### src/rtl/lsu_pkg.sv
// lsu_pkg -- shared definitions for the load/store unit.
//   * lsu_state_e        : FSM states of load_store_unit
//   * F3_*               : func3 encodings for loads and stores
//   * SIZE_*             : access size field (func3[1:0])
//   * store_misaligned() : store alignment check on func3 and address offset
package lsu_pkg;

  typedef enum logic [1:0] {
    IDLE   = 2'd0,
    ACCESS = 2'd1,
    RESP   = 2'd2
  } lsu_state_e;

  // Store func3 encodings
  localparam logic [2:0] F3_SB  = 3'b000;
  localparam logic [2:0] F3_SH  = 3'b001;
  localparam logic [2:0] F3_SW  = 3'b010;
  localparam logic [2:0] F3_SD  = 3'b011;

  // Load func3 encodings
  localparam logic [2:0] F3_LB  = 3'b000;
  localparam logic [2:0] F3_LH  = 3'b001;
  localparam logic [2:0] F3_LW  = 3'b010;
  localparam logic [2:0] F3_LD  = 3'b011;
  localparam logic [2:0] F3_LBU = 3'b100;
  localparam logic [2:0] F3_LHU = 3'b101;
  localparam logic [2:0] F3_LWU = 3'b110;

  // Access size; func3[2] only selects sign handling, which stores ignore.
  localparam logic [1:0] SIZE_B = 2'b00;
  localparam logic [1:0] SIZE_H = 2'b01;
  localparam logic [1:0] SIZE_W = 2'b10;
  localparam logic [1:0] SIZE_D = 2'b11;

  function automatic logic store_misaligned(input logic [2:0] func3,
                                            input logic [2:0] offset);
    logic mis;
    mis = 1'b0;
    case (func3[1:0])
      SIZE_B:  mis = 1'b0;
      SIZE_H:  mis = offset[0];
      SIZE_W:  mis = |offset[1:0];
      default: mis = |offset[2:0];
    endcase
    return mis;
  endfunction

endpackage

### src/rtl/store_align.sv
// store_align -- combinational store lane alignment.
//   size   in  2           access size (func3[1:0])
//   offset in  3           byte offset within the 64-bit word
//   wdata  in  DATA_WIDTH  store data, least-significant bytes used
//   be     out 8           byte enables shifted to the offset
//   lanes  out DATA_WIDTH  low store bytes replicated into every lane of their size
module store_align
  import lsu_pkg::*;
#(
  parameter int DATA_WIDTH = 64
) (
  input  logic [1:0]            size,
  input  logic [2:0]            offset,
  input  logic [DATA_WIDTH-1:0] wdata,
  output logic [7:0]            be,
  output logic [DATA_WIDTH-1:0] lanes
);

  localparam int LANES = DATA_WIDTH / 8;

  always_comb begin
    be = 8'h00;
    case (size)
      SIZE_B:  be = 8'b0000_0001 << offset;
      SIZE_H:  be = 8'b0000_0011 << offset;
      SIZE_W:  be = 8'b0000_1111 << offset;
      default: be = 8'hFF;
    endcase
  end

  // Replication means the memory only has to honour be; whichever lanes are
  // enabled already carry the right bytes.
  genvar gi;
  generate
    for (gi = 0; gi < LANES; gi++) begin : g_lane
      always_comb begin
        lanes[gi*8 +: 8] = wdata[7:0];
        case (size)
          SIZE_B:  lanes[gi*8 +: 8] = wdata[7:0];
          SIZE_H:  lanes[gi*8 +: 8] = wdata[(gi % 2)*8 +: 8];
          SIZE_W:  lanes[gi*8 +: 8] = wdata[(gi % 4)*8 +: 8];
          default: lanes[gi*8 +: 8] = wdata[(gi % 8)*8 +: 8];
        endcase
      end
    end
  endgenerate

endmodule

### src/rtl/load_store_unit.sv
// load_store_unit -- single-outstanding load/store unit (IDLE -> ACCESS -> RESP).
//   clk_i, rst_ni           clock; synchronous active-low reset
//   req_*                   request channel from the pipeline (ready only in IDLE)
//   mem_*                   data-memory channel (word-aligned address, byte enables)
//   rsp_*                   one-cycle response with raw word, offset and func3
//   store_addr_ma_o         misaligned store flag (valid with rsp_valid_o)
//   access_fault_o          access timeout flag (valid with rsp_valid_o)
// Optional feature: define LSU_TIMEOUT_EN to abort ACCESS after TIMEOUT_CYCLES
// cycles without ack; otherwise ACCESS waits forever and access_fault_o is 0.
module load_store_unit
  import lsu_pkg::*;
#(
  parameter int DATA_WIDTH     = 64,
  parameter int ADDR_WIDTH     = 64,
  parameter int TIMEOUT_CYCLES = 255
) (
  input  logic                  clk_i,
  input  logic                  rst_ni,
  input  logic                  req_valid_i,
  output logic                  req_ready_o,
  input  logic                  req_we_i,
  input  logic [2:0]            req_func3_i,
  input  logic [ADDR_WIDTH-1:0] req_addr_i,
  input  logic [DATA_WIDTH-1:0] req_wdata_i,
  output logic                  mem_req_o,
  output logic                  mem_we_o,
  output logic [ADDR_WIDTH-1:0] mem_addr_o,
  output logic [DATA_WIDTH-1:0] mem_wdata_o,
  output logic [7:0]            mem_be_o,
  input  logic                  mem_ack_i,
  input  logic [DATA_WIDTH-1:0] mem_rdata_i,
  output logic                  rsp_valid_o,
  output logic [DATA_WIDTH-1:0] rsp_data_o,
  output logic [2:0]            rsp_offset_o,
  output logic [2:0]            rsp_func3_o,
  output logic                  store_addr_ma_o,
  output logic                  access_fault_o
);

  lsu_state_e            state_reg, state_next;
  logic                  we_reg;
  logic [2:0]            func3_reg;
  logic [ADDR_WIDTH-1:0] addr_reg;
  logic [DATA_WIDTH-1:0] wdata_reg;
  logic [DATA_WIDTH-1:0] rdata_reg;
  logic                  ma_reg;

  logic                  in_access, in_resp;
  logic                  accept, req_mis, timeout_hit;
  logic [7:0]            align_be;
  logic [DATA_WIDTH-1:0] align_lanes;

  assign in_access = (state_reg == ACCESS);
  assign in_resp   = (state_reg == RESP);
  assign accept    = (state_reg == IDLE) && req_valid_i;
  assign req_mis   = req_we_i && store_misaligned(req_func3_i, req_addr_i[2:0]);

  // ---------------------------------------------------------------- FSM
  always_ff @(posedge clk_i) begin
    if (!rst_ni) state_reg <= IDLE;
    else         state_reg <= state_next;
  end

  always_comb begin
    state_next = state_reg;
    case (state_reg)
      IDLE:    if (req_valid_i) state_next = req_mis ? RESP : ACCESS;
      ACCESS:  if (mem_ack_i || timeout_hit) state_next = RESP;
      RESP:    state_next = IDLE;
      default: state_next = IDLE;
    endcase
  end

  // ---------------------------------------------------------------- datapath
  always_ff @(posedge clk_i) begin
    if (!rst_ni) begin
      we_reg    <= 1'b0;
      func3_reg <= 3'b000;
      addr_reg  <= '0;
      wdata_reg <= '0;
      rdata_reg <= '0;
      ma_reg    <= 1'b0;
    end else if (accept) begin
      we_reg    <= req_we_i;
      func3_reg <= req_func3_i;
      addr_reg  <= req_addr_i;
      wdata_reg <= req_wdata_i;
      rdata_reg <= '0;
      ma_reg    <= req_mis;
    end else if (in_access && mem_ack_i && !we_reg) begin
      // An ack in the expiry cycle still delivers data.
      rdata_reg <= mem_rdata_i;
    end
  end

  // ---------------------------------------------------------------- timeout
`ifdef LSU_TIMEOUT_EN
  localparam int CNT_W = $clog2(TIMEOUT_CYCLES + 1);

  logic [CNT_W-1:0] tcnt_reg;
  logic             fault_reg;

  // Held at zero outside ACCESS, so it is clear on every ACCESS entry.
  always_ff @(posedge clk_i) begin
    if (!rst_ni || !in_access) tcnt_reg <= '0;
    else                       tcnt_reg <= tcnt_reg + CNT_W'(1);
  end

  // True in the last permitted ACCESS cycle.
  assign timeout_hit = in_access && (tcnt_reg == CNT_W'(TIMEOUT_CYCLES - 1));

  always_ff @(posedge clk_i) begin
    if (!rst_ni || accept) fault_reg <= 1'b0;
    else if (timeout_hit && !mem_ack_i) fault_reg <= 1'b1;
  end

  assign access_fault_o = in_resp && fault_reg;
`else
  assign timeout_hit    = 1'b0;
  assign access_fault_o = 1'b0;
`endif

  // ---------------------------------------------------------------- outputs
  store_align #(
    .DATA_WIDTH(DATA_WIDTH)
  ) u_store_align (
    .size  (func3_reg[1:0]),
    .offset(addr_reg[2:0]),
    .wdata (wdata_reg),
    .be    (align_be),
    .lanes (align_lanes)
  );

  assign req_ready_o     = (state_reg == IDLE);
  assign mem_req_o       = in_access;
  assign mem_we_o        = in_access && we_reg;
  assign mem_addr_o      = in_access ? {addr_reg[ADDR_WIDTH-1:3], 3'b000} : '0;
  assign mem_be_o        = (in_access && we_reg) ? align_be : 8'h00;
  assign mem_wdata_o     = (in_access && we_reg) ? align_lanes : '0;

  assign rsp_valid_o     = in_resp;
  assign rsp_data_o      = in_resp ? rdata_reg : '0;
  assign rsp_offset_o    = in_resp ? addr_reg[2:0] : 3'b000;
  assign rsp_func3_o     = in_resp ? func3_reg : 3'b000;
  assign store_addr_ma_o = in_resp && ma_reg;

endmodule
### config.mk
export PLATFORM = ihp-sg13g2
export DESIGN_NAME = load_store_unit
export DESIGN_NICKNAME = d
export VERILOG_FILES = /design/src/rtl/lsu_pkg.sv /design/src/rtl/store_align.sv /design/src/rtl/load_store_unit.sv
export SDC_FILE = /design/constraint.sdc
export NUM_CORES = 1
export LEC_CHECK = 0
export ABC_AREA = 1
export CORE_ASPECT_RATIO = 0.7
export CORE_MARGIN = 25
export CORE_UTILIZATION = 67
export CTS_CLUSTER_DIAMETER = 80
export DETAILED_ROUTE_END_ITERATION = 8
export DONT_BUFFER_PORTS = 1
export HOLD_SLACK_MARGIN = 0.15
export PLACE_DENSITY = 0.93
export SYNTH_ARGS = -nofsm -noshare
export SYNTH_HDL_FRONTEND = slang
export SYNTH_SLANG_ARGS = --single-unit
### constraint.sdc
create_clock -name clk_i -period 2 [get_ports clk_i]
set_clock_uncertainty 0.2 [all_clocks]
set_input_delay 0.6 -clock clk_i [delete_from_list [all_inputs] [get_ports clk_i]]
set_output_delay 0.6 -clock clk_i [all_outputs]
set_load 0.05 [all_outputs]
==> results of run 1 <==
## through the flow
stage | hold slack (ns) | instances | worst slack, ns
after floorplan | 0.0661 | 1453 | -0.161
after global placement | 0.0755 | 1700 | 0.144
after detailed placement | 0.0861 | 1700 | -0.0196
## synth_stat cells
cell | instances | area [sq um]
tielo | 1 | 7.26
o21ai_1 | 241 | 2190
tiehi | 1 | 7.26
a221oi_1 | 1 | 14.5
nor2_2 | 3 | 32.7
nor2b_1 | 1 | 9.07
dfrbpq_1 | 199 | 9750
buf_4 | 15 | 218
nor2_1 | 148 | 1070
inv_4 | 1 | 10.9
nor3_1 | 1 | 9.07
inv_1 | 242 | 1320
a21oi_1 | 226 | 2050
inv_2 | 4 | 29.0
nand2_2 | 1 | 10.9
nand2b_1 | 1 | 9.07
nand3_1 | 2 | 18.1
buf_2 | 38 | 345
buf_1 | 47 | 341
a22oi_1 | 23 | 250
nand2_1 | 56 | 406
## cells by family after synthesis
logic type | count (synthesis) | share of synthesized area (%)
other cells | 2 | 0.0802
simple gates | 213 | 8.67
compound gates | 491 | 24.9
flops | 199 | 53.9
buf+inv | 347 | 12.5
==> flow_summary.ini, run 1 <==
[floorplan]
die_height_um = 187
rows = 35
io_pins = 412
die_w_um = 246
initial_core_util_pct = 69.8

[logic_synthesis]
ys_seq_area_share_pct = 53.9
ys_warn_count = 1
synth_area_sq_um = 18100
synth.distinct_cells = 21
synth_area_per_cell_sq_um = 14.5
ys_ff_latch = 199
synth_cells = 1252

[placement]
place_area_sq_um = 24800
portBuffers = 0
dpl.hpwl_mm = 56.3
place.gp.congestion = 0.629

[status]
haltStage = 4_1_cts
tool.error = [ERROR DPL-0038] Utilization greater than 100%, impossible to legalize
status = aborted with a tool error

[clocking]
cts.path.max_buffers = 3
cts_num_sinks = 199
cts_inserted_buffers = 49
root_buffer = buf_8
htreeDepth = 5
==> run 2, diff against run 1 <==
--- a/config.mk
+++ b/config.mk
@@ -6,14 +6,11 @@
 export NUM_CORES = 1
 export LEC_CHECK = 0
 export ABC_AREA = 1
-export CORE_ASPECT_RATIO = 0.7
 export CORE_MARGIN = 25
-export CORE_UTILIZATION = 67
-export CTS_CLUSTER_DIAMETER = 80
+export CORE_UTILIZATION = 40
 export DETAILED_ROUTE_END_ITERATION = 8
 export DONT_BUFFER_PORTS = 1
-export HOLD_SLACK_MARGIN = 0.15
-export PLACE_DENSITY = 0.93
+export PLACE_DENSITY_LB_ADDON = 0.15
 export SYNTH_ARGS = -nofsm -noshare
 export SYNTH_HDL_FRONTEND = slang
 export SYNTH_SLANG_ARGS = --single-unit
==> flow_summary.ini, run 2 <==
[status]
status = complete, but fails checks
violations = max-fanout violations, negative setup slack

[floorplan]
die_height_um = 263
die_w_um = 263
taps = 0
io_pins = 412
coreArea_sq_um = 44100
initial_core_util_pct = 41.0
rows = 55
die_area_sq_um = 69000

[placement]
dpl.hpwl_mm = 43.8
place_ws_ns = -0.0363
place_inst = 1711
place.gp.congestion = 0.633
portBuffers = 0

[final_layout]
mostFrequentLayoutCells = 261 x buf_8, 241 x o21ai_1, 235 x inv_1
syn2layout_area_growth_pct = 59.1
instances_no_fill = 1821
diodes = 0
drive_gt1_share_pct = 30.7
mostFrequentLayoutCell = buf_8
nets = 2015

[logic_synthesis]
synth_area_sq_um = 18100
ys_seq_area_share_pct = 53.9
synth_area_per_cell_sq_um = 14.5
ys_ff_latch = 199
synthFlopType = dfrbpq_1
ys_warn_count = 1
synth_commonest_cells = 242 x inv_1, 241 x o21ai_1, 226 x a21oi_1, 199 x dfrbpq_1, 148 x nor2_1
synth_top_cell_by_area = dfrbpq_1
yosys-top-cells-area = dfrbpq_1 54%, o21ai_1 12%, a21oi_1 11%
yosysMostFrequentCell = inv_1
synth_cells = 1252
synth.distinct_cells = 21
synth.top_cell.area_share_pct = 53.9

[grt]
grt_pass1_vias = 10000
antenna_found_initial = 0
grt_pass1_wl_mm = 77.4
globalRouteOverflowTotal = 0
grt_max_degree = 136
grt_usage_pct = 10.0

[setup_path]
setup.worst_path.start = state_reg[0]$_SDFFE_PN0P_
worstSetupStartpointType = register
ff2ff_setup_slack_ns = 0.14
required_ns = 1.20
r2r-start = state_reg[0]$_SDFFE_PN0P_
rr_worst_depth = 16
reg2reg_to = rdata_reg[31]$_SDFFE_PP0P_
crit_path_max_fanout = 7
setup.worst_path.class = register to output pin
critPathCaptureType = output pin
worstSetupEndpoint = mem_wdata_o[49]
critical_path_arrival_ns = 1.41

[timing]
slew_headroom_pct = 89.6
finalSetupViolations = 147
finalCritPeriodShare_pct = 110
slew_violations = 0
hold_viol = 0
max_freq_mhz = 453
setup_slack_ns = -0.206
drv_fanout = 1
finalCriticalPeriod_ns = 2.21
rsz0062_at_grt = yes
worst_slew_pin_slew_ns = 0.261

[routing]
drc = 0
drt_iter0_drc = 661
dr.pass1.iters = 4
ant_nets = 0
viasPerCell = 5.42
routed_wirelength_mm = 54.9
vias = 9873
routedWlPerCell_um = 30.1

[clocking]
root_buffer = buf_8
cts_num_sinks = 199
cts_hold_buf = 0
insertion_delay_ns = 0.37
htreeDepth = 5
cts_tree = done
cts_inserted_buffers = 49
clk_pin_slew_ns = 0.03
cts.path.max_buffers = 3

[power_and_ir_drop]
leakagePower_nw = 1250
switchingPower_mw = 2.09
p_clk_share_pct = 34.0
total_power_mw = 10.7
pwr-share-comb_pct = 11.8
vdd_drop_max_v = 0.00693
p_per_area_nw_per_um2 = 372
swShare_pct = 19.5
intPower_mw = 8.62
seq_power_share_pct = 54.2

[job]
timing.max_cap.violations = 0

[worst_hold_path]
worstHoldPathCells = 2
hp-class = register to register
-- run 2: cell counts after synthesis --
No cell type changed its count.
-- run 2: cell type report --
cell class / count / area [sq um]
clock buffers: 50 / 1510
clock inverters: 7 / 38.1
fillers: 2137 / 15300
inverters: 247 / 1430
multi-input cells: 704 / 6810
flip-flops and latches: 199 / 9750
tie cells: 203 / 1470
repair buffers: 411 / 7780
-- run 2: cell families after synthesis --
group | share of synthesized area [%]
AO/OA/AOI/OAI | 24.9
buffers and inverters | 12.5
other | 0.0802
flip-flops | 53.9
AND/OR/NAND/NOR | 8.67
-- run 2: worst max-delay path: stages (launching register included) --
cell and delay (ns):
dfrbpq_2 0.19, inv_2 0.03, nor2_2 0.07, nand2_2 0.14, buf_4 0.15, a21oi_1 0.10
o21ai_1 0.11, o21ai_1 0.11, buf_8 0.14
-- run 2: worst min-delay path by stage --
| stage | slack (ns) | end | start |
|---|---|---|---|
| floorplan | 0.07 | wdata_reg[16]$_SDFFE_PN0P_ | wdata_reg[16]$_SDFFE_PN0P_ |
| global placement | 0.08 | wdata_reg[24]$_SDFFE_PN0P_ | wdata_reg[24]$_SDFFE_PN0P_ |
| detailed placement | 0.08 | wdata_reg[24]$_SDFFE_PN0P_ | wdata_reg[24]$_SDFFE_PN0P_ |
| CTS | 0.09 | wdata_reg[24]$_SDFFE_PN0P_ | wdata_reg[24]$_SDFFE_PN0P_ |
| global route | 0.10 | wdata_reg[17]$_SDFFE_PN0P_ | wdata_reg[17]$_SDFFE_PN0P_ |
| finish | 0.08 | wdata_reg[22]$_SDFFE_PN0P_ | wdata_reg[22]$_SDFFE_PN0P_ |
-- run 2: through the flow --
stage                     setup TNS, ns  hold slack (ns)  area [sq um]  utilization, %
final                            -12.48           0.0849         28800            65.3
after global routing             -29.66            0.103         28800            65.3
after CTS                        -22.04           0.0883         27900            63.2
after detailed placement         -0.156           0.0794         24800            56.2
after global placement                0           0.0772         24800            56.1
after floorplan                   -4.41           0.0661         20000               -
-- run 2: power groups by stage --
stage	registers, mW	logic [mW]	clock network, mW
after detailed placement	5.85	0.995	0
after global routing	5.82	1.38	3.89
final	5.81	1.26	3.65
after CTS	5.81	1.15	3.71
after global placement	5.85	0.980	0
after floorplan	5.83	0.681	0
-- run 2: timing repair --
item	CTS	global route
gates resized for setup	224	102
pin swaps	32	54
setup buffers	22	37
endpoints found under the setup margin	205	201
-- run 2: routing by layer --
metal,vias to the layer above,global-route usage (%),routed length [um]
Metal1,5096,-,-
Metal3,245,16.6,24800
Metal4,4,0.0187,1420
Metal2,4528,24.3,28600
Metal5,-,0,38
Power figures use the tool's default switching activity.
==> run 3, diff against run 2 <==
--- a/config.mk
+++ b/config.mk
@@ -10,7 +10,9 @@
 export CORE_UTILIZATION = 40
 export DETAILED_ROUTE_END_ITERATION = 8
 export DONT_BUFFER_PORTS = 1
+export GPL_TIMING_DRIVEN = 0
 export PLACE_DENSITY_LB_ADDON = 0.15
+export SKIP_CTS_REPAIR_TIMING = 1
 export SYNTH_ARGS = -nofsm -noshare
 export SYNTH_HDL_FRONTEND = slang
 export SYNTH_SLANG_ARGS = --single-unit
==> flow_summary.ini, run 3 (synthesis results as in run 2) <==
[status]
status = complete, but fails checks
violations = max-fanout violations, negative setup slack

[placement]
place_ws_ns = -1.04
portBuffers = 0
place.gp.congestion = 0.624
dpl.hpwl_mm = 46.4
place_inst = 1547
place_area_sq_um = 20700

[setup_path]
r2r-start = state_reg[0]$_SDFFE_PN0P_
setup.worst_path.start = state_reg[0]$_SDFFE_PN0P_
critPathCaptureType = output pin
rr_worst_depth = 10
worstSetupStartpointType = register
crit_path_max_fanout = 8
required_ns = 1.20
setup.worst_path.class = register to output pin
critical_path_arrival_ns = 2.10

[timing]
max_freq_mhz = 345
hold_viol = 0
rsz0062_at_grt = yes
drv_fanout = 1
finalCriticalPeriod_ns = 2.90
finalSetupViolations = 348
slew_violations = 0
worst_slew_pin_slew_ns = 0.682
setup_slack_ns = -0.896
finalCritPeriodShare_pct = 145
final.setup.tns_ns = -115.49
slew_headroom_pct = 72.8

[clocking]
cts_tree = done
htreeDepth = 5
cts.path.max_buffers = 3
root_buffer = buf_8
cts_inserted_buffers = 49
insertion_delay_ns = 0.37
clk_pin_slew_ns = 0.03
cts_num_sinks = 199

[final_layout]
n_fill_cell = 2494
diodes = 0
fin_area_sq_um = 24600
instances_no_fill = 1649
drive_gt1_share_pct = 22.4
syn2layout_area_growth_pct = 36.0
nets = 1844
mostFrequentLayoutCell = o21ai_1
mostFrequentLayoutCells = 241 x o21ai_1, 236 x inv_1, 202 x a21oi_1

[floorplan]
initial_core_util_pct = 41.0
die_height_um = 263
coreArea_sq_um = 44100
die_area_sq_um = 69000
taps = 0
rows = 55
io_pins = 412
die_w_um = 263

[routing]
routedWlPerCell_um = 34.1
drc = 0
ant_nets = 0
dr.pass1.iters = 5
viasPerCell = 5.57
drt_iter0_drc = 601
vias = 9189
routed_wirelength_mm = 56.3

[worst_hold_path]
hp-class = register to register
worstHoldPathCells = 2
hold_start = wdata_reg[21]$_SDFFE_PN0P_

[power_and_ir_drop]
p_per_area_nw_per_um2 = 435
vdd_drop_max_v = 0.00613
leakagePower_nw = 1370

[grt]
grt_pass1_vias = 9423
grt_pass1_wl_mm = 77.2
grt_usage_pct = 10.3
globalRouteOverflowTotal = 0
grt_max_degree = 17
antenna_found_initial = 0

[job]
timing.max_cap.violations = 0
-- run 3: cell types whose count changed in the layout (fill, tap and decap cells not counted), moves of 2 or more --
cell,before,now
buf_4,9,17
inv_4,3,12
nand2_2,22,12
buf_16,41,51
dfrbpq_2,3,1
nor2_2,147,145
buf_8,261,57
nand2_1,35,45
dfrbpq_1,196,198
nor2_1,4,6
inv_2,14,6
buf_2,31,44
-- run 3: final timing paths --
path / slack [ns] / endpoint
setup / recovery: -0.90 / mem_wdata_o[34]
hold / removal: 0.09 / wdata_reg[21]$_SDFFE_PN0P_
setup reg to reg: -0.34 / wdata_reg[3]$_SDFFE_PN0P_
hold reg to reg: 0.09 / wdata_reg[21]$_SDFFE_PN0P_
-- run 3: critical path, stage by stage (launching register included) --
cell	delay, ns
dfrbpq_2	0.20
inv_4	0.03
nor2_2	0.29
nand2_2	0.13
buf_8	0.11
buf_16	0.08
buf_16	0.07
buf_16	0.08
nor2_2	0.24
inv_1	0.08
a22oi_1	0.41
-- run 3: final cells by class --
cell class	count	area [sq um]	area share [%]
clock buffer	49	1500	6.11
sequential	199	9750	39.6
timing repair buffer	143	2340	9.49
tie	203	1470	5.98
clock inverter	7	38.1	0.155
buffer	97	1330	5.42
multi-input combinational	704	6760	27.5
inverter	247	1420	5.77
-- run 3: power by group --
group	switching, mW	internal (mW)	total [mW]
logic	0.803	0.441	1.24
clock network	1.29	2.39	3.67
registers	0.0651	5.74	5.80
-- run 3: per-layer routing --
| metal | up-vias | GRT usage, % | routed length, um |
|---|---|---|---|
| Metal1 | 4748 | - | - |
| Metal2 | 4261 | 24.1 | 28500 |
| Metal3 | 176 | 17.6 | 26500 |
| Metal4 | 4 | 0.0562 | 1240 |
| Metal5 | - | 0 | 70 |
-- run 3: stage by stage --
stage	utilization [%]	hold slack, ns	power, mW
final	55.8	0.0889	10.7
after global routing	55.8	0.103	11.1
after CTS	50.4	0.0887	10.5
after detailed placement	46.9	0.0798	6.81
after global placement	45.4	0.0785	6.73
after floorplan	-	0.0661	6.51
==> run 4, diff against run 3 <==
--- a/config.mk
+++ b/config.mk
@@ -12,6 +12,7 @@
 export DONT_BUFFER_PORTS = 1
 export GPL_TIMING_DRIVEN = 0
 export PLACE_DENSITY_LB_ADDON = 0.15
+export REMOVE_ABC_BUFFERS = 1
 export SKIP_CTS_REPAIR_TIMING = 1
 export SYNTH_ARGS = -nofsm -noshare
 export SYNTH_HDL_FRONTEND = slang
==> flow_summary.ini, run 4 (synthesis results as in run 2) <==
[power_and_ir_drop]
swShare_pct = 19.3
seq_power_share_pct = 55.5
total_power_mw = 10.4
p_clk_share_pct = 34.9
switchingPower_mw = 2.02
leakagePower_nw = 1430
pwr-share-comb_pct = 9.6
vdd_drop_max_v = 0.0141
intPower_mw = 8.43
p_per_area_nw_per_um2 = 455

[setup_path]
worstSetupEndpoint = mem_wdata_o[48]
setup.worst_path.class = register to output pin
ff2ff_setup_slack_ns = -0.25
critical_path_arrival_ns = 2.08
setup.worst_path.start = state_reg[0]$_SDFFE_PN0P_
critPathCaptureType = output pin
worstSetupStartpointType = register
crit_path_max_fanout = 5
required_ns = 1.20
r2r-start = state_reg[0]$_SDFFE_PN0P_
rr_worst_depth = 11
reg2reg_to = wdata_reg[30]$_SDFFE_PN0P_

[final_layout]
drive_gt1_share_pct = 19.4
syn2layout_area_growth_pct = 26.9
diodes = 0
nets = 1758
fin_area_sq_um = 23000
mostFrequentLayoutCell = o21ai_1
mostFrequentLayoutCells = 241 x o21ai_1, 238 x inv_1, 206 x a21oi_1

[clocking]
cts.path.max_buffers = 3
cts_inserted_buffers = 49
root_buffer = buf_8
insertion_delay_ns = 0.37
clk_pin_slew_ns = 0.03
cts_tree = done
htreeDepth = 5
cts_num_sinks = 199

[timing]
setup_slack_ns = -0.879
finalSetupViolations = 282
slew_headroom_pct = 72.9
final.setup.tns_ns = -84.32
whs_ns = 0.0858
finalCritPeriodShare_pct = 144
rsz0062_at_grt = yes
worst_slew_pin_slew_ns = 0.679
finalCriticalPeriod_ns = 2.88
drv_fanout = 1
max_freq_mhz = 347
hold_viol = 0
slew_violations = 0

[routing]
vias = 8878
routedWlPerCell_um = 32.4
ant_nets = 0
drc = 0
viasPerCell = 5.68
dr_wl_metal4_mm = 1.62
dr.pass1.iters = 5
wl_metal2_mm = 26.7
routed_wirelength_mm = 50.6
wl_metal3_mm = 22.3
drt_iter0_drc = 573

[floorplan]
die_height_um = 263
io_pins = 412
die_area_sq_um = 69000
initial_core_util_pct = 41.0
coreArea_sq_um = 44100
die_w_um = 263
rows = 55
taps = 0

[grt]
globalRouteOverflowTotal = 0
antenna_found_initial = 0
grt_pass1_vias = 8874
grt_usage_pct = 9.20
grt_pass1_wl_mm = 69.5
grt_max_degree = 136

[status]
violations = max-fanout violations, negative setup slack
status = complete, but fails checks

[job]
timing.max_cap.violations = 0

[placement]
portBuffers = 0
dpl.hpwl_mm = 40.2
place_area_sq_um = 19600
place.gp.congestion = 0.582

[worst_hold_path]
hp-class = register to register
run 4: changes by cell type in the layout (fill, tap and decap cells not counted), moves of 3 or more:
cell,delta
buf_16,-25
buf_4,-9
buf_8,+3
a21oi_1,+4
buf_1,-21
a21oi_2,-4
buf_2,-34
run 4: how the worst min path moves through the flow:
| stage | slack (ns) | to | cells past startpoint | from |
|---|---|---|---|---|
| after floorplan | 0.06 | wdata_reg[16]$_SDFFE_PN0P_ | 2 | wdata_reg[16]$_SDFFE_PN0P_ |
| after global placement | 0.08 | wdata_reg[25]$_SDFFE_PN0P_ | 2 | wdata_reg[25]$_SDFFE_PN0P_ |
| after detailed placement | 0.08 | wdata_reg[30]$_SDFFE_PN0P_ | 2 | wdata_reg[30]$_SDFFE_PN0P_ |
| after CTS | 0.09 | wdata_reg[30]$_SDFFE_PN0P_ | 2 | wdata_reg[30]$_SDFFE_PN0P_ |
| after global routing | 0.10 | wdata_reg[30]$_SDFFE_PN0P_ | 2 | wdata_reg[30]$_SDFFE_PN0P_ |
| final | 0.09 | wdata_reg[17]$_SDFFE_PN0P_ | 2 | wdata_reg[17]$_SDFFE_PN0P_ |
run 4: metrics by stage:
| step | worst slack (ns) | util (%) | std cells |
|---|---|---|---|
| floorplan | -3.71 | - | 1353 |
| global placement | -5.97 | 42.3 | 1353 |
| detailed placement | -1.22 | 44.4 | 1479 |
| CTS | -1.64 | 47.9 | 1535 |
| global route | -0.987 | 52.1 | 1563 |
| finish | -0.879 | 52.1 | 1563 |
run 4: cell type report:
class                   count  area, sq um
fillers                  2601        21100
flip-flops and latches    199         9750
multi-input cells         704         6750
repair buffers            154         2020
clock buffers              49         1500
tie cells                 203         1470
inverters                 247         1420
clock inverters             7         38.1
run 4: critical path, stage by stage (launching register included):
cell	delay, ns
dfrbpq_2	0.19
inv_4	0.03
nor2_2	0.31
nand2_2	0.16
buf_8	0.12
inv_8	0.03
buf_16	0.06
nand2_2	0.11
buf_1	0.12
buf_8	0.08
o21ai_1	0.49
run 4: per-layer routing:
layer / global-route usage, % / share of wire [%] / up-vias
Metal1: - / - / 4579
Metal2: 22.8 / 53 / 4121
Metal3: 14.8 / 44 / 178
Metal4: 0 / 3.2 / 0
Metal5: 0 / 0 / -
run 4: power by group through the flow:
stage	Clock, mW	Combinational (mW)	Sequential, mW
after floorplan	0	0.630	5.83
after global placement	0	0.812	5.85
after detailed placement	0	0.815	5.84
after CTS	3.72	0.818	5.79
after global routing	3.90	1.12	5.81
final	3.65	1.00	5.80
